$ cat src/rtl/ksa8_arbiter_if.sv
// ---------------------------------------------------------------------------
// ksa8_arbiter_if
// Bus bundle between the requesters, the round-robin arbiter and the shared
// pipelined 8-bit Kogge-Stone adder.
//   req_*  : per-requester valid/ready handshake with operand bytes, carry-in
//            and last-beat flag (requester i owns byte lane [8i+7:8i])
//   add_*  : issue strobe and operands towards the adder, sum/carry back
//   rsp_*  : tagged result stream back to the requesters (no backpressure)
// modport slave  : the arbiter
// modport master : the environment (requesters plus adder)
// ---------------------------------------------------------------------------
interface ksa8_arbiter_if #(
  parameter int NREQ = 4,
  parameter int IDW  = 2
);
  logic [NREQ-1:0]   req_valid;
  logic [NREQ-1:0]   req_ready;
  logic [8*NREQ-1:0] req_a;
  logic [8*NREQ-1:0] req_b;
  logic [NREQ-1:0]   req_cin;
  logic [NREQ-1:0]   req_last;

  logic              add_valid;
  logic [7:0]        add_a;
  logic [7:0]        add_b;
  logic              add_cin;
  logic [7:0]        add_sum;
  logic              add_cout;

  logic              rsp_valid;
  logic [IDW-1:0]    rsp_id;
  logic [7:0]        rsp_sum;
  logic              rsp_cout;
  logic              rsp_last;

  modport slave (
    input  req_valid, req_a, req_b, req_cin, req_last, add_sum, add_cout,
    output req_ready, add_valid, add_a, add_b, add_cin,
           rsp_valid, rsp_id, rsp_sum, rsp_cout, rsp_last
  );

  modport master (
    output req_valid, req_a, req_b, req_cin, req_last, add_sum, add_cout,
    input  req_ready, add_valid, add_a, add_b, add_cin,
           rsp_valid, rsp_id, rsp_sum, rsp_cout, rsp_last
  );
endinterface

$ cat src/rtl/ksa8_arbiter.sv
// ---------------------------------------------------------------------------
// ksa8_arbiter
// Round-robin scheduler sharing one pipelined 8-bit Kogge-Stone adder between
// NREQ requesters. Single-byte operations from any requester issue one per
// cycle; multi-byte chained operations lock the adder to one owner and keep
// a single beat in flight so that each beat's carry-out feeds the next beat.
// Ports:
//   clk  : clock, rising edge
//   rst  : asynchronous active-high reset
//   bus  : ksa8_arbiter_if.slave (req_*, add_*, rsp_* groups)
// Parameters: NREQ requesters, LAT adder latency in cycles, IDW = clog2(NREQ)
// ---------------------------------------------------------------------------
module ksa8_arbiter #(
  parameter int NREQ = 4,
  parameter int LAT  = 4,
  parameter int IDW  = 2
) (
  input  logic            clk,
  input  logic            rst,
  ksa8_arbiter_if.slave   bus
);

  typedef enum logic [1:0] {
    ARB         = 2'd0,
    CHAIN_WAIT  = 2'd1,
    CHAIN_ISSUE = 2'd2
  } state_t;

  state_t           state_r, state_s;
  logic [IDW-1:0]   ptr_r, ptr_s;
  logic [IDW-1:0]   owner_r, owner_s;
  logic             carry_r, carry_s;

  logic [IDW-1:0]   winner_s;
  logic             win_found_s;
  logic [NREQ-1:0]  grant_s;
  logic [IDW-1:0]   sel_s;
  logic             cin_s;
  logic             fire_s;
  logic             ret_s;
  logic [7:0]       sel_a_s;
  logic [7:0]       sel_b_s;
  logic             sel_last_s;

  logic             add_valid_r;
  logic [7:0]       add_a_r;
  logic [7:0]       add_b_r;
  logic             add_cin_r;

  // Tag pipe: stage k describes the beat issued to the adder k+1 cycles ago;
  // stage LAT lines up with add_sum/add_cout.
  logic             tag_v_r    [0:LAT];
  logic [IDW-1:0]   tag_id_r   [0:LAT];
  logic             tag_last_r [0:LAT];

  logic             rsp_valid_r;
  logic [IDW-1:0]   rsp_id_r;
  logic [7:0]       rsp_sum_r;
  logic             rsp_cout_r;
  logic             rsp_last_r;

  // Next requester index after v, wrapping at NREQ.
  function automatic logic [IDW-1:0] wrap_inc(input logic [IDW-1:0] v);
    logic [IDW-1:0] r;
    if (v == IDW'(NREQ - 1)) begin
      r = {IDW{1'b0}};
    end else begin
      r = v + IDW'(1);
    end
    return r;
  endfunction

  // Round-robin scan: first valid requester at or after ptr.
  always_comb begin
    logic [IDW:0] cand_v;
    win_found_s = 1'b0;
    winner_s    = {IDW{1'b0}};
    cand_v      = {(IDW+1){1'b0}};
    for (int k = 0; k < NREQ; k++) begin
      cand_v = {1'b0, ptr_r} + (IDW+1)'(k);
      if (cand_v >= (IDW+1)'(NREQ)) begin
        cand_v = cand_v - (IDW+1)'(NREQ);
      end else begin
        cand_v = cand_v;
      end
      if (!win_found_s && bus.req_valid[cand_v[IDW-1:0]]) begin
        win_found_s = 1'b1;
        winner_s    = cand_v[IDW-1:0];
      end else begin
        win_found_s = win_found_s;
      end
    end
  end

  // The owner's chain beat is back from the adder. Only non-last beats can
  // match: any earlier single beat or closing chain beat of the same
  // requester carries last=1.
  assign ret_s = tag_v_r[LAT] && (tag_id_r[LAT] == owner_r) && !tag_last_r[LAT];

  // FSM next state, grant and selected-beat mux.
  always_comb begin
    state_s = state_r;
    ptr_s   = ptr_r;
    owner_s = owner_r;
    carry_s = carry_r;
    grant_s = {NREQ{1'b0}};
    sel_s   = winner_s;
    cin_s   = carry_r;
    case (state_r)
      ARB: begin
        sel_s = winner_s;
        cin_s = bus.req_cin[winner_s];
        if (win_found_s) begin
          grant_s[winner_s] = 1'b1;
          if (bus.req_last[winner_s]) begin
            ptr_s = wrap_inc(winner_s);
          end else begin
            state_s = CHAIN_WAIT;
            owner_s = winner_s;
          end
        end else begin
          state_s = ARB;
        end
      end
      CHAIN_WAIT: begin
        if (ret_s) begin
          state_s = CHAIN_ISSUE;
          carry_s = bus.add_cout;
        end else begin
          state_s = CHAIN_WAIT;
        end
      end
      CHAIN_ISSUE: begin
        sel_s = owner_r;
        cin_s = carry_r;
        if (bus.req_valid[owner_r]) begin
          grant_s[owner_r] = 1'b1;
          if (bus.req_last[owner_r]) begin
            state_s = ARB;
            ptr_s   = wrap_inc(owner_r);
          end else begin
            state_s = CHAIN_WAIT;
          end
        end else begin
          state_s = CHAIN_ISSUE;
        end
      end
      default: begin
        state_s = ARB;
      end
    endcase
  end

  assign fire_s     = |grant_s;
  assign sel_a_s    = bus.req_a[{sel_s, 3'b000} +: 8];
  assign sel_b_s    = bus.req_b[{sel_s, 3'b000} +: 8];
  assign sel_last_s = bus.req_last[sel_s];

  // Ready must read 0 for the whole time reset is asserted.
  assign bus.req_ready = rst ? {NREQ{1'b0}} : grant_s;

  // FSM state register with pointer, owner and captured chain carry.
  always_ff @(posedge clk or posedge rst) begin
    if (rst) begin
      state_r <= ARB;
      ptr_r   <= {IDW{1'b0}};
      owner_r <= {IDW{1'b0}};
      carry_r <= 1'b0;
    end else begin
      state_r <= state_s;
      ptr_r   <= ptr_s;
      owner_r <= owner_s;
      carry_r <= carry_s;
    end
  end

  // Adder issue registers; operands hold their value between issues.
  always_ff @(posedge clk or posedge rst) begin
    if (rst) begin
      add_valid_r <= 1'b0;
      add_a_r     <= 8'h00;
      add_b_r     <= 8'h00;
      add_cin_r   <= 1'b0;
    end else if (fire_s) begin
      add_valid_r <= 1'b1;
      add_a_r     <= sel_a_s;
      add_b_r     <= sel_b_s;
      add_cin_r   <= cin_s;
    end else begin
      add_valid_r <= 1'b0;
    end
  end

  // Tag pipe: loads the issuing beat and shifts every cycle.
  always_ff @(posedge clk or posedge rst) begin
    if (rst) begin
      for (int k = 0; k <= LAT; k++) begin
        tag_v_r[k]    <= 1'b0;
        tag_id_r[k]   <= {IDW{1'b0}};
        tag_last_r[k] <= 1'b0;
      end
    end else begin
      tag_v_r[0]    <= fire_s;
      tag_id_r[0]   <= sel_s;
      tag_last_r[0] <= sel_last_s;
      for (int k = 1; k <= LAT; k++) begin
        tag_v_r[k]    <= tag_v_r[k-1];
        tag_id_r[k]   <= tag_id_r[k-1];
        tag_last_r[k] <= tag_last_r[k-1];
      end
    end
  end

  // Response register: adder result passed through with its tag.
  always_ff @(posedge clk or posedge rst) begin
    if (rst) begin
      rsp_valid_r <= 1'b0;
      rsp_id_r    <= {IDW{1'b0}};
      rsp_sum_r   <= 8'h00;
      rsp_cout_r  <= 1'b0;
      rsp_last_r  <= 1'b0;
    end else begin
      rsp_valid_r <= tag_v_r[LAT];
      rsp_id_r    <= tag_id_r[LAT];
      rsp_sum_r   <= bus.add_sum;
      rsp_cout_r  <= bus.add_cout;
      rsp_last_r  <= tag_last_r[LAT];
    end
  end

  assign bus.add_valid = add_valid_r;
  assign bus.add_a     = add_a_r;
  assign bus.add_b     = add_b_r;
  assign bus.add_cin   = add_cin_r;
  assign bus.rsp_valid = rsp_valid_r;
  assign bus.rsp_id    = rsp_id_r;
  assign bus.rsp_sum   = rsp_sum_r;
  assign bus.rsp_cout  = rsp_cout_r;
  assign bus.rsp_last  = rsp_last_r;

endmodule

$ cat src/flat_wrapper.sv
// flat-port wrapper written by rule: the top's interface ports become plain ports
module ksa8_arbiter_flat 
#(
  parameter int NREQ = 4,
  parameter int LAT  = 4,
  parameter int IDW  = 2
)
  (clk, rst, bus_req_valid, bus_req_a, bus_req_b, bus_req_cin, bus_req_last, bus_add_sum, bus_add_cout, bus_req_ready, bus_add_valid, bus_add_a, bus_add_b, bus_add_cin, bus_rsp_valid, bus_rsp_id, bus_rsp_sum, bus_rsp_cout, bus_rsp_last);
  ksa8_arbiter_if #(.NREQ(NREQ), .IDW(IDW)) bus_i ();
  input  logic clk;
  input  logic rst;
  input wire logic [$bits(bus_i.req_valid)-1:0] bus_req_valid;
  input wire logic [$bits(bus_i.req_a)-1:0] bus_req_a;
  input wire logic [$bits(bus_i.req_b)-1:0] bus_req_b;
  input wire logic [$bits(bus_i.req_cin)-1:0] bus_req_cin;
  input wire logic [$bits(bus_i.req_last)-1:0] bus_req_last;
  input wire logic [$bits(bus_i.add_sum)-1:0] bus_add_sum;
  input wire logic [$bits(bus_i.add_cout)-1:0] bus_add_cout;
  output wire logic [$bits(bus_i.req_ready)-1:0] bus_req_ready;
  output wire logic [$bits(bus_i.add_valid)-1:0] bus_add_valid;
  output wire logic [$bits(bus_i.add_a)-1:0] bus_add_a;
  output wire logic [$bits(bus_i.add_b)-1:0] bus_add_b;
  output wire logic [$bits(bus_i.add_cin)-1:0] bus_add_cin;
  output wire logic [$bits(bus_i.rsp_valid)-1:0] bus_rsp_valid;
  output wire logic [$bits(bus_i.rsp_id)-1:0] bus_rsp_id;
  output wire logic [$bits(bus_i.rsp_sum)-1:0] bus_rsp_sum;
  output wire logic [$bits(bus_i.rsp_cout)-1:0] bus_rsp_cout;
  output wire logic [$bits(bus_i.rsp_last)-1:0] bus_rsp_last;
  assign bus_i.req_valid = bus_req_valid;
  assign bus_i.req_a = bus_req_a;
  assign bus_i.req_b = bus_req_b;
  assign bus_i.req_cin = bus_req_cin;
  assign bus_i.req_last = bus_req_last;
  assign bus_i.add_sum = bus_add_sum;
  assign bus_i.add_cout = bus_add_cout;
  assign bus_req_ready = bus_i.req_ready;
  assign bus_add_valid = bus_i.add_valid;
  assign bus_add_a = bus_i.add_a;
  assign bus_add_b = bus_i.add_b;
  assign bus_add_cin = bus_i.add_cin;
  assign bus_rsp_valid = bus_i.rsp_valid;
  assign bus_rsp_id = bus_i.rsp_id;
  assign bus_rsp_sum = bus_i.rsp_sum;
  assign bus_rsp_cout = bus_i.rsp_cout;
  assign bus_rsp_last = bus_i.rsp_last;
  ksa8_arbiter #(.NREQ(NREQ), .LAT(LAT), .IDW(IDW)) u_core (.clk(clk), .rst(rst), .bus(bus_i));
endmodule
$ cat config.mk
export PLATFORM = asap7
export DESIGN_NAME = ksa8_arbiter_flat
export DESIGN_NICKNAME = d
export VERILOG_FILES = /design/src/rtl/ksa8_arbiter_if.sv /design/src/rtl/ksa8_arbiter.sv /design/src/flat_wrapper.sv
export SDC_FILE = /design/constraint.sdc
export NUM_CORES = 1
export LEC_CHECK = 0
export BUFFER_PORTS_ARGS = -buffer_cell BUFx2_ASAP7_75t_R
export CAP_MARGIN = 0
export CORE_UTILIZATION = 30
export CORNER = WC
export CTS_CLUSTER_DIAMETER = 50
export DETAILED_ROUTE_END_ITERATION = 6
export PLACE_DENSITY = 0.49
export SLEW_MARGIN = 25
export SYNTH_ARGS = -nofsm -noshare
export SYNTH_HDL_FRONTEND = slang
export SYNTH_SLANG_ARGS = --single-unit
$ cat constraint.sdc
# times in ps, capacitances in fF
create_clock -name clk -period 860 [get_ports clk]
set_clock_uncertainty 15 [all_clocks]
set_input_delay 129 -clock clk [delete_from_list [all_inputs] [get_ports clk]]
set_output_delay 129 -clock clk [all_outputs]
set_load 2 [all_outputs]
# Word level (Yosys, flattened, before mapping)
# Cells that the tools add are included.
# op_classes
magnitude_cmp	13
n_bitwise	1
n_mux	54
reduce_logical	17
add_sub_neg	9
n_shift	2
eq_ne	10
# op_table
operator	count
32-bit by 6-bit variable part select with 8-bit output	2
2-bit 2-to-1 mux	19
2-bit by 3-bit < comparator with 1-bit output, second input constant	7
1-bit binary-select mux with 2-bit select	9
1-bit 2-to-1 mux	18
4-bit 2-to-1 mux	3
3-bit greater-or-equal comparator, second input constant	3
2-bit by 1-bit inequality test with 1-bit output, second input constant	4
4-bit one-hot mux with 2 select lines	1
2-bit by 1-bit subtractor with 2-bit output, second input constant	4
1-bit logical AND	7
2-bit by 2-bit adder with 3-bit output, second input constant	2
2-bit == test, second input constant	3
2-bit one-hot mux with 3 select lines	1
5-bit AND reduction	1
2-bit by 1-bit adder with 2-bit output, second input constant	2
1-bit demux with 2-bit select	2
2-bit by 1-bit greater-or-equal comparator with 1-bit output, second input constant	2
1-bit zero test	4
2-bit one-hot mux with 2 select lines	1
4-bit OR reduction	1
2-bit by 1-bit adder with 3-bit output, second input constant	1
2-bit by 3-bit greater-or-equal comparator with 1-bit output, second input constant	1
3-bit inequality test, second input constant	1
other kinds (7)	7
# word_totals
elab_cells	134
inputBits	87
register_bits	58
out_inout_bits	35

# Logic depth before layout (Yosys ltp)
# Gate-level depths: netlist (run 1).
# depth
ltp_word	22
ltp_mapped	11
mapped_depth_nobuf	8

# Worst setup path after synthesis (run 1)
# Ideal clock, no wire load.
# synth_timing
kind	input -> output
startpoint	in rst
endpoint	out bus_req_ready[3]
required_ps	716.0
arrival_ps	520.0
path_buffers	0
stages	2
setup_slack_ps	196.0
cell_sequence	INVx1 -> AND3x1
# synth_between
elab_chain_len	1
# synth_rtl
item	line_no	source
start: declaration	flat_wrapper.sv:11	input logic rst;
4-bit 2-to-1 mux	ksa8_arbiter.sv:160	assign bus.req_ready = rst ? {NREQ{1'b0}} : grant_s;
end: declaration	flat_wrapper.sv:19	output wire logic [$bits(bus_i.req_ready)-1:0] bus_req_ready;
# Every way passes these cells.

# Final worst setup path (run 1)
# layout_timing
startpoint	reg u_core.ptr_r[1]
endpoint	out bus_req_ready[0]
# layout_between
elab_chain_len	21
word_cells_on_any_way	45
cone_classes	add/sub: 7; order compare: 6; mux: 25; reduce/logical: 7
# layout_rtl
item	line_no	source
start: declaration	ksa8_arbiter.sv:30	logic [IDW-1:0] ptr_r, ptr_s;
start signal: assignment	ksa8_arbiter.sv:166	ptr_r <= {IDW{1'b0}};
start signal: assignment	ksa8_arbiter.sv:171	ptr_r <= ptr_s;
parallel branches: the longest is 18 deep, another holds 2-bit by 1-bit adder with 3-bit output	n/a	
4-bit 2-to-1 mux (*)	ksa8_arbiter.sv:113	if (win_found_s) begin
4-bit one-hot mux with 2 select lines (*)	ksa8_arbiter.sv:109	case (state_r)
4-bit 2-to-1 mux (*)	ksa8_arbiter.sv:160	
# Every way passes the cells marked *. The select of a mux whose other input is x is not followed.

==> results.md, run 1 <==
- Worst path cell trace: AND2x2 -> OA21x2 -> AO221x1 -> AO33x2 -> AND2x2 -> BUFx2
- Status: complete, no violations
- Detailed-route wire length per cell: roughly 1.7 um
- Vias in the first global route: 3767
- Tightest Pin Transition: 199 ps
- CP startpoint kind: flop
- Highest-delay cell along the critical path: DFFASRHQNx1
- Fin crit share: 80.3%
- Worst-skew pair later-pin latency: 89 ps
- DR pass1 iterations: 4
- Routability cong.: around 0.53
- RR Startpoint: u_core.ptr_r[1]
- First DRT Iteration DRCs: 39
- Period minus WS final: between 600 and 700 ps
- Largest net degree at the start of global routing: 36
- Max Clk Rate: roughly 1.4 GHz
- Finished Core Util: between 30% and 40%
- R2R cell count: 8
- Layout Nets: about 630
- Kind of cell adding the most delay to the critical path: compound AO/OA/AOI/OAI gates
- DP HPWL: around 880 um
- Bufs on Longest Clock Path: 2
- M4 usage in global routing: between 3 and 4%
- IO Port Bufs: 121
- Relative slew slack: 37.8%
- Logic gate share of total power: 51.5%
- Min Hold Slack: between 15 and 20 ps
- Die Area: ~230 sq um
- Hold_sp: bus_add_sum[5]
- Most frequent CP cell: AND2x2
- Clock power frac: between 15 and 20%
- Final max-slew violation count: 0
- Post-Synthesis Cells: 372
- Wire length on M4: 135 um
- Worst Path Buf+Inv: 1
- Mapped Area: 51.1 sq um
- Worst hold path class: in -> reg
- Post-DR vias/cell: 5.73
- CTS-repair resized insts: 0
- WP depth: 6
- # rows: 48
- Post-synthesis register bit count: 57
- Initial Util: between 30% and 40%
- Hold buffers post-CTS: 0
- CP max FO: 8
- Total CTS buffers: 9
- N_diodes: 0
- Sw frac: between 30% and 40%
- Global routing usage on M2: 13.1%
- Number of H-tree levels: 3
- Max-capacitance violation count: 0
- Cell variety after synth: 30
- GRT Util Overall: under 10%
- Syn Area/Cell: ~0.14 sq um
- M2 Wirelength: 433 um
- Io pins: approximately 120
- WHS Path Cells: 1
- Num Clock Sinks: 57
- Switching pwr: 0.000127 W
- Setup CP Type: reg -> out
- Leak: roughly 600 nW
- Critical Path AT: ~550 ps
- M3 usage: 11.2%
- Final count of hold timing violations: 0
- Unrepaired setup endpoints after global routing: no
- Synth warn: 1
- Area Growth Syn to Fin: 27.9%
- CTS tree: done
- Max stage delay on crit path: 142 ps
- Core area: between 150 and 200 sq um
- Final design area excluding fillers: approximately 65 sq um
- Final Setup Violations: 0
- Critical path required time: between 700 and 800 ps
- Power share of the sequential group: about a third
- First-pass GRT wire length: approximately 1800 um
- Share of cells above drive strength 1: about half
- Cell Int Power: 0.000210 W
- Grt ovf: 0
- CTS root buf: BUFx4
- Clock transition at path regs: 33 ps
- CP startpoint: u_core.ptr_r[1]
- Most common cell after layout, fill and taps aside: BUFx2
- Vias: roughly 3700
- Post-DP Area: between 60 and 70 sq um
- Number of remaining DRC errors: 0
- Power Density: around 5200 nW/um^2
- Worst setup EP type: output pin
- Commonest cells after routing, fill and taps aside: BUFx2, AND2x2, INVx1, DFFASRHQNx1, TIEHIx1
- Post-Route Setup TNS: 0 ps
- Setup Buffers After CTS: 0
- Routed wl M3: between 400 and 500 um
- VDD IR max: ~0.0011 V
- Die Y: 15.0 um
- Overall routed net length: 1110 um
- Busiest grt layer: M2
- Post-DRT Antenna Nets: 0
- Die X: ~15 um
- Sequential fraction of the synthesis area: approximately 42%
## layout make-up
type,instances,area [sq um]
Clock buffer,13,1.57
Clock inverter,3,0.248
Fill cell,942,103
Inverter,68,3.02
Multi-Input combinational cell,224,24.1
Sequential cell,57,21.6
Tap cell,96,2.80
Tie cell,57,2.49
Timing Repair Buffer,127,9.51
## registers in the layout (all words and copies together) (netlist names), 4 cells and up
name / flops
u_core.bus.add_a: 8
u_core.bus.add_b: 8
u_core.tag_last_r: 5
u_core.tag_v_r: 4
u_core.tag_id_r: 10
u_core.bus.rsp_sum: 8
## worst paths after layout
kind	to	slack, ps
worst max-delay path	bus_req_ready[0]	169
worst min-delay path	u_core.bus.rsp_sum[5]	19
worst max register to register	u_core.bus.add_a[7]	197
worst min register to register	u_core.tag_id_r[4]	47
max in group asynchronous	u_core.state_r[0]	556
min in group asynchronous	u_core.bus.rsp_sum[2]	48
## kinds of logic (layout without fill, tap and decap cells)
| group | Yosys count | in the layout | synth area share, % |
|---|---|---|---|
| and+or+nand+nor | 162 | 162 | 29.2 |
| DFF | 57 | 57 | 42.3 |
| xor gates and xnor gates | 3 | 3 | 0.942 |
| AOI/OAI and AO/OA | 59 | 59 | 17.0 |
| other | 1 | 57 | 0.0856 |
| buffers and inverters | 90 | 211 | 10.5 |
## power by group through the flow
stage / logic [W] / registers (W) / clock network [W]
6_report: 0.000174 / 0.000113 / 0.0000507
5_1_grt: 0.000184 / 0.000115 / 0.0000545
4_1_cts: 0.000176 / 0.000113 / 0.0000521
3_5_place_dp: 0.000176 / 0.000114 / 0
3_3_place_gp: 0.000174 / 0.000114 / 0
2_1_floorplan: 0.000160 / 0.000109 / 0
## synth_stat cells, drive strengths merged
cell,n,area [sq um]
AO33,3,0.437
XNOR2,1,0.160
NAND3,1,0.160
OR2,1,0.0875
OA211,10,1.17
OR4,4,0.408
NOR2,21,2.42
AO31,17,3.97
AOI21,1,0.117
TIEHI,1,0.0437
AND4,1,0.102
AND2,75,6.56
OR3,38,3.32
NAND2,13,1.14
INV,68,2.97
AO221,1,0.146
AND3,8,0.700
BUF,22,2.38
XOR2,2,0.321
AO21,11,0.962
OAI21,2,0.233
AOI221,2,0.408
DFFASRHQN,57,21.6
OA21,10,1.02
AO32,2,0.233
## metrics by stage
stage,power (W),instances,setup WS [ps]
global route,0.000353,645,151
detailed placement,0.000290,629,177
CTS,0.000341,645,168
finish,0.000337,645,169
floorplan,0.000269,428,196
global placement,0.000289,627,180
## layer usage
layer / part of all wire (%) / vias to the layer above
M1: - / 1477
M2: 39 / 1936
M3: 43 / 219
M4: 12 / 61
M5: 5.1 / 0
M6: 0 / 0
M7: 0 / -
## worst reg2reg max path, delay by kind of cell, from the launching register on
family | cells | stage delay (ps)
AO/OA/AOI/OAI | 4 | 235
buffers and inverters | 1 | 76
flip-flops | 1 | 142
AND/OR/NAND/NOR | 3 | 166
Power figures use the tool's default switching activity.
==> inputs of run 2 (changes only) <==
Settings changed: ABC_AREA set to 1, PLACE_DENSITY 0.49 to 0.48.
Clock period 860 ps to 680 ps, I/O delays scaled along.
==> run 2 against run 1 <==
Against the previous run:
- the run now ends with negative setup slack unresolved
- synthesized cell count rose by 24%
- utilization up 3.4 points
- critical path depth grew 8
- routed wire length increased by 21%
- area after synthesis grew 15%
- sequential cell count stayed put
- via count up 25%
==> results.md, run 2 <==
- Status: complete, but fails checks
- Failing checks: negative setup slack
- CTS root buf: BUFx4
- Final Setup Violations: 18
- Io pins: 122
- Layout Nets: 800
- Relative slew slack: between 40% and 50%
- Grt ovf: 0
- GRT Util Overall: 6.48%
- Worst setup EP type: output pin
- CP startpoint kind: flop
- DR pass1 iterations: 4
- Largest net degree at the start of global routing: 37
- Number of remaining DRC errors: 0
- Bufs on Longest Clock Path: 2
- Vias: 4623
- # fillers: 1065
- Final max-slew violation count: 0
- Die X: approximately 16 um
- Mapped Area: approximately 59 sq um
- Unrepaired setup endpoints after global routing: yes
- Min Hold Slack: 19.9 ps
- Register area: roughly 22 sq um
- Critical Path AT: approximately 600 ps
- Vias in the first global route: 4560
- Share of cells above drive strength 1: between 30 and 40%
- Routability cong.: 0.577
- Area Growth Syn to Fin: 37.3%
- Die Y: roughly 16 um
- Tightest Pin Transition: 171 ps
- Final design area excluding fillers: slightly above 80 sq um
- Max stage delay on crit path: 108 ps
- Post-synth top cells: INVx1, OAI21x1, DFFASRHQNx1
- Num Clock Sinks: 57
- Worst-skew pair later-pin latency: roughly 90 ps
- Synth warn: 1
- Overall routed net length: roughly 1300 um
- Highest-delay cell along the critical path: DFFASRHQNx1
- Post-synth top area share: 36.7%
- Post-DR vias/cell: approximately 5.6
- FFs w/ async S/R, synth: between 90% and 100%
- CTS tree: done
- Cell variety after synth: 30
- Core area: about 190 sq um
- Wire length on M4: between 100 and 150 um
- Top layer reached by signal wires: M5
- Period minus WS final: 702 ps
- First DRT Iteration DRCs: 101
- Most frequent CP cell: AOI21x1
- Number of H-tree levels: 3
- Synth area leader: DFFASRHQNx1
- M2 Wirelength: between 500 and 600 um
- Ranking of synthesized cells by area: DFFASRHQNx1, OAI21x1, AOI21x1, INVx1, NAND2x1
- First-pass GRT wire length: around 2200 um
- CP startpoint: u_core.ptr_r[0]
- # rows: 51
- Worst path cell trace: BUFx10 -> INVx13 -> NAND2x2 -> AOI21x1 -> BUFx3 -> INVx2 -> AOI21x1 -> AOI21x1 -> NAND2x1 -> BUFx3 -> NOR2x1 -> AOI21x1 -> NOR2x1 -> BUFx3
- R2R setup slack: -13 ps
- Final WS setup: -21.9 ps
- Post-Synthesis Cells: approximately 460
- Sequential fraction of the synthesis area: between 30% and 40%
- Commonest cells after routing, fill and taps aside: BUFx2, INVx1, OAI21x1, DFFASRHQNx1, TIEHIx1
- Syn Area/Cell: between 0.1 and 0.15 sq um
- Fin crit share: 103%
- Clock transition at path regs: ~33 ps
- Post-DP Area: between 70 and 80 sq um
- Total CTS buffers: 9
- Post-synthesis register bit count: 57
- Critical path required time: approximately 560 ps
- Largest register by flop count: u_core.tag_id_r
- Footprint of the multi-input gates: 30.3 sq um
- Most common cell after layout, fill and taps aside: BUFx2
- IO Port Bufs: ~120
- Final count of hold timing violations: 0
- Kind of cell adding the most delay to the critical path: buffers and inverters
- Post-DRT Antenna Nets: 0
- Largest register FFs: 10
- Hold_sp: bus_add_sum[7]
- Worst hold path class: in -> reg
- Detailed-route wire length per cell: roughly 1.6 um
- Max Clk Rate: between 1 and 1.5 GHz
- RR Startpoint: u_core.ptr_r[0]
- CP max FO: 8
- DP HPWL: about 1100 um
- Initial Util: a little under a third
- Dominant synthesized flop cell: DFFASRHQNx1
- N_diodes: 0
- Setup CP Type: reg -> out
- Routed wl M3: ~630 um
- Die Area: about 260 sq um
- Most common cell in the netlist: INVx1
- Worst Path Buf+Inv: 6
- Max-capacitance violation count: 0
-- run 2: cell count changes in the layout (fill, tap and decap cells not counted), moves of 15 or more --
cell | before | now
OAI21x1 | 2 | 70
AND2x2 | 75 | 9
BUFx2 | 125 | 174
AOI21x1 | 1 | 45
INVx1 | 66 | 107
OR3x1 | 38 | 3
NOR2x1 | 11 | 41
NAND2x1 | 13 | 42
AO31x2 | 17 | 0
NAND3x1 | 1 | 16
-- run 2: area by class of cell --
cell class / count / share of cell area, %
Tie cell: 57 / 3.08
Multi-Input combinational cell: 270 / 37.4
Clock inverter: 5 / 0.577
Clock buffer: 11 / 1.48
Timing Repair Buffer: 202 / 20.3
Tap cell: 102 / 3.68
Sequential cell: 57 / 26.7
Inverter: 116 / 6.69
-- run 2: per-layer routing --
metal	GRT usage, %	vias up
M1	-	1865
M2	13.8	2488
M3	12.2	209
M4	3.27	61
M5	2.53	0
M6	0	0
M7	0	-
-- run 2: stage by stage --
stage | worst slack, ps | setup TNS, ps | instances | utilization (%)
floorplan | 42.8 | 0 | 519 | -
global placement | 21.5 | 0 | 747 | 38.2
detailed placement | 15.2 | 0 | 747 | 38.2
CTS | -35.5 | -118 | 789 | 40.3
global route | -49.4 | -754 | 820 | 42.1
finish | -21.9 | -190 | 820 | 42.1
-- run 2: cells by family (layout without fill, tap and decap cells) --
group           count (synthesis)  in the layout  share of synthesized area (%)
flops                          57             57                           36.7
compound gates                128            128                           25.3
simple gates                  138            138                           24.1
buf+inv                       135            334                           12.8
xor+xnor                        4              4                           1.11
other cells                     1             57                         0.0743
-- run 2: path summary, 6_finish.rpt --
check / cells past startpoint / end
setup / recovery: 14 / bus_req_ready[1]
hold / removal: 2 / u_core.bus.rsp_sum[7]
setup reg to reg: 16 / u_core.bus.add_a[1]
hold reg to reg: 1 / u_core.tag_last_r[1]
max in group asynchronous: 3 / u_core.owner_r[0]
min in group asynchronous: 2 / u_core.bus.add_cin
-- run 2: repair_timing --
item                                   in CTS  in global routing
hold buffers                                9                  0
pin swaps                                  16                 15
endpoints found under the hold margin       9                  0
setup buffers                              16                 32
gates cloned                                1                  0
setup endpoints to repair                   4                 22
gates resized for setup                    12                 27
-- run 2: worst reg2reg max path, stage delays in order, from the launching register on --
cell and delay (ps):
DFFASRHQNx1 108, BUFx10 56, INVx13 18, NAND2x2 16
AOI21x1 38, BUFx3 43, NOR3x1 20, NAND2x1 25
OAI21x1 37, BUFx2 41, BUFx3 31, OAI21x1 47
BUFx10 70, OAI21x1 33, AOI21x1 23, NOR2x1 23
OAI21x1 20
Power of run 2 is left out: the tool's default activity adds up to more than one toggle a clock period on the data nets, which glitch-free logic cannot reach.
==> inputs of run 3 (changes only) <==
Settings changed: SKIP_CTS_REPAIR_TIMING set to 1.
==> run 3 against run 2 <==
Against the previous run:
- the run still ends with negative setup slack unresolved
- global-route usage decreased by 0.16 points
- register-to-register slack better by 20 ps
- cell count decreased by 0.49%
- routed wire length rose by 1.5%
- die area is the same
- sequential share of layout area is 0.15 points higher
- critical path depth unchanged
- clock-buffer cell count is the same
- non-clock buffer count shrank 4
- fmax fell by 2.1%
- setup slack worse by 15 ps
- sequential cell count stayed put
- critical endpoint unchanged
- highest routed layer unchanged
==> results.md, run 3 (synthesis results as in run 2) <==
- Status: complete, but fails checks
- Failing checks: negative setup slack
- Vias: between 4000 and 5000
- Initial Util: a little under a third
- RR Startpoint: u_core.ptr_r[0]
- Relative slew slack: a little under half
- Footprint of the multi-input gates: 29.8 sq um
- Most common cell after layout, fill and taps aside: BUFx2
- Io pins: roughly 120
- CP max FO: 8
- Fin crit share: 105%
- Total CTS buffers: 9
- First-pass GRT wire length: around 2100 um
- CTS root buf: BUFx4
- Busiest grt layer: M2
- Number of remaining DRC errors: 0
- Clock transition at path regs: about 33 ps
- Number of H-tree levels: 3
- First DRT Iteration DRCs: 74
- DR pass1 iterations: 2
- N_diodes: 0
- Num Clock Sinks: 57
- M3 usage: a little under an eighth
- Die Y: 16.0 um
- Grt ovf: 0
- Share of cells above drive strength 1: 34.6%
- Area Growth Syn to Fin: 36.6%
- Critical Path AT: around 600 ps
- Final count of hold timing violations: 0
- Worst-skew pair later-pin latency: roughly 90 ps
- Unrepaired setup endpoints after global routing: yes
- Setup CP Type: reg -> out
- M4 usage in global routing: 3.33%
- Routability cong.: 0.577
- Detailed-route wire length per cell: between 1.5 and 2 um
- Tightest Pin Transition: approximately 170 ps
- Commonest cells after routing, fill and taps aside: BUFx2, INVx1, OAI21x1, DFFASRHQNx1, TIEHIx1
- Largest register by flop count: u_core.tag_id_r
- Vias in the first global route: about 4400
- Bufs on Longest Clock Path: 2
- Overall routed net length: roughly 1400 um
- Register area: about 22 sq um
- IO Port Bufs: around 120
- Die Area: 256 sq um
- Core area: 192 sq um
- Max Clk Rate: ~1.4 GHz
- Final max-slew violation count: 0
- Final Setup Violations: 4
- Layout Nets: between 700 and 800
- CTS tree: done
- Final WS setup: -36.9 ps
- Largest register FFs: 10
- Finished Core Util: between 40% and 50%
- DP HPWL: about 1100 um
- Post-DR vias/cell: approximately 5.7
- GRT Util Overall: around 6.3%
- Critical path required time: between 500 and 600 ps
- Min Hold Slack: 19.9 ps
- Worst hold path class: in -> reg
- Max-capacitance violation count: 0
- R2R setup slack: 7 ps
- # fillers: approximately 1100
- Global routing usage on M2: a little over an eighth
- # rows: between 50 and 60
- Post-DRT Antenna Nets: 0
- CP startpoint: u_core.ptr_r[0]
- Period minus WS final: just over 700 ps
- Die X: 16.0 um
- Largest net degree at the start of global routing: 37
- Worst setup EP type: output pin
- Hold_sp: bus_add_sum[7]
- CP startpoint kind: flop
[run 3: cell count changes in the layout (fill, tap and decap cells not counted), moves of 2 or more]
cell     change
BUFx3        -3
NAND3x2      -2
NAND2x2      -2
BUFx4f       -2
NAND2x1      +2
NAND3x1      +2
BUFx6f       +5
BUFx2        -5
[run 3: final timing paths]
path                                    endpoint  depth (start not counted)
max                             bus_req_ready[1]                         14
min                        u_core.bus.rsp_sum[7]                          2
max reg2reg                  u_core.bus.add_b[1]                         17
min reg2reg                 u_core.tag_last_r[1]                          1
max in group asynchronous      u_core.owner_r[0]                          3
min in group asynchronous     u_core.bus.add_cin                          2
[run 3: stage by stage]
stage | setup WS [ps] | cells | instance area, sq um | TNS [ps]
after CTS | -70.8 | 763 | 75.0 | -240
after global placement | 21.5 | 747 | 73.3 | 0
final | -36.9 | 816 | 80.4 | -122
after detailed placement | 15.2 | 747 | 73.3 | 0
after floorplan | 42.8 | 519 | 61.3 | 0
after global routing | -64.3 | 816 | 80.4 | -422
[run 3: cell type report]
class                           count  area share, %
Inverter                          116           6.67
Multi-Input combinational cell    270           37.1
Sequential cell                    57           26.9
Tap cell                          102           3.70
Tie cell                           57           3.10
Clock inverter                      5          0.580
Clock buffer                       11           1.49
Timing Repair Buffer              198           20.5
[run 3: critical path, stage by stage (launching register included)]
cell	delay (ps)
DFFASRHQNx1	104
BUFx10	54
INVx13	17
NAND2x2	16
NAND2x1	28
NOR2x1	33
BUFx3	36
AOI21x1	27
AOI21x1	21
NAND2x1	31
BUFx3	39
NOR2x1	18
AOI21x1	27
NOR2x1	20
BUFx2	35
[run 3: routing by layer]
layer	vias to the layer above	routed length [um]
M2	2525	523
M6	0	0
M3	222	641
M4	61	134
M1	1858	-
M5	0	64
M7	-	0
Power of run 3 is left out for the same reason.
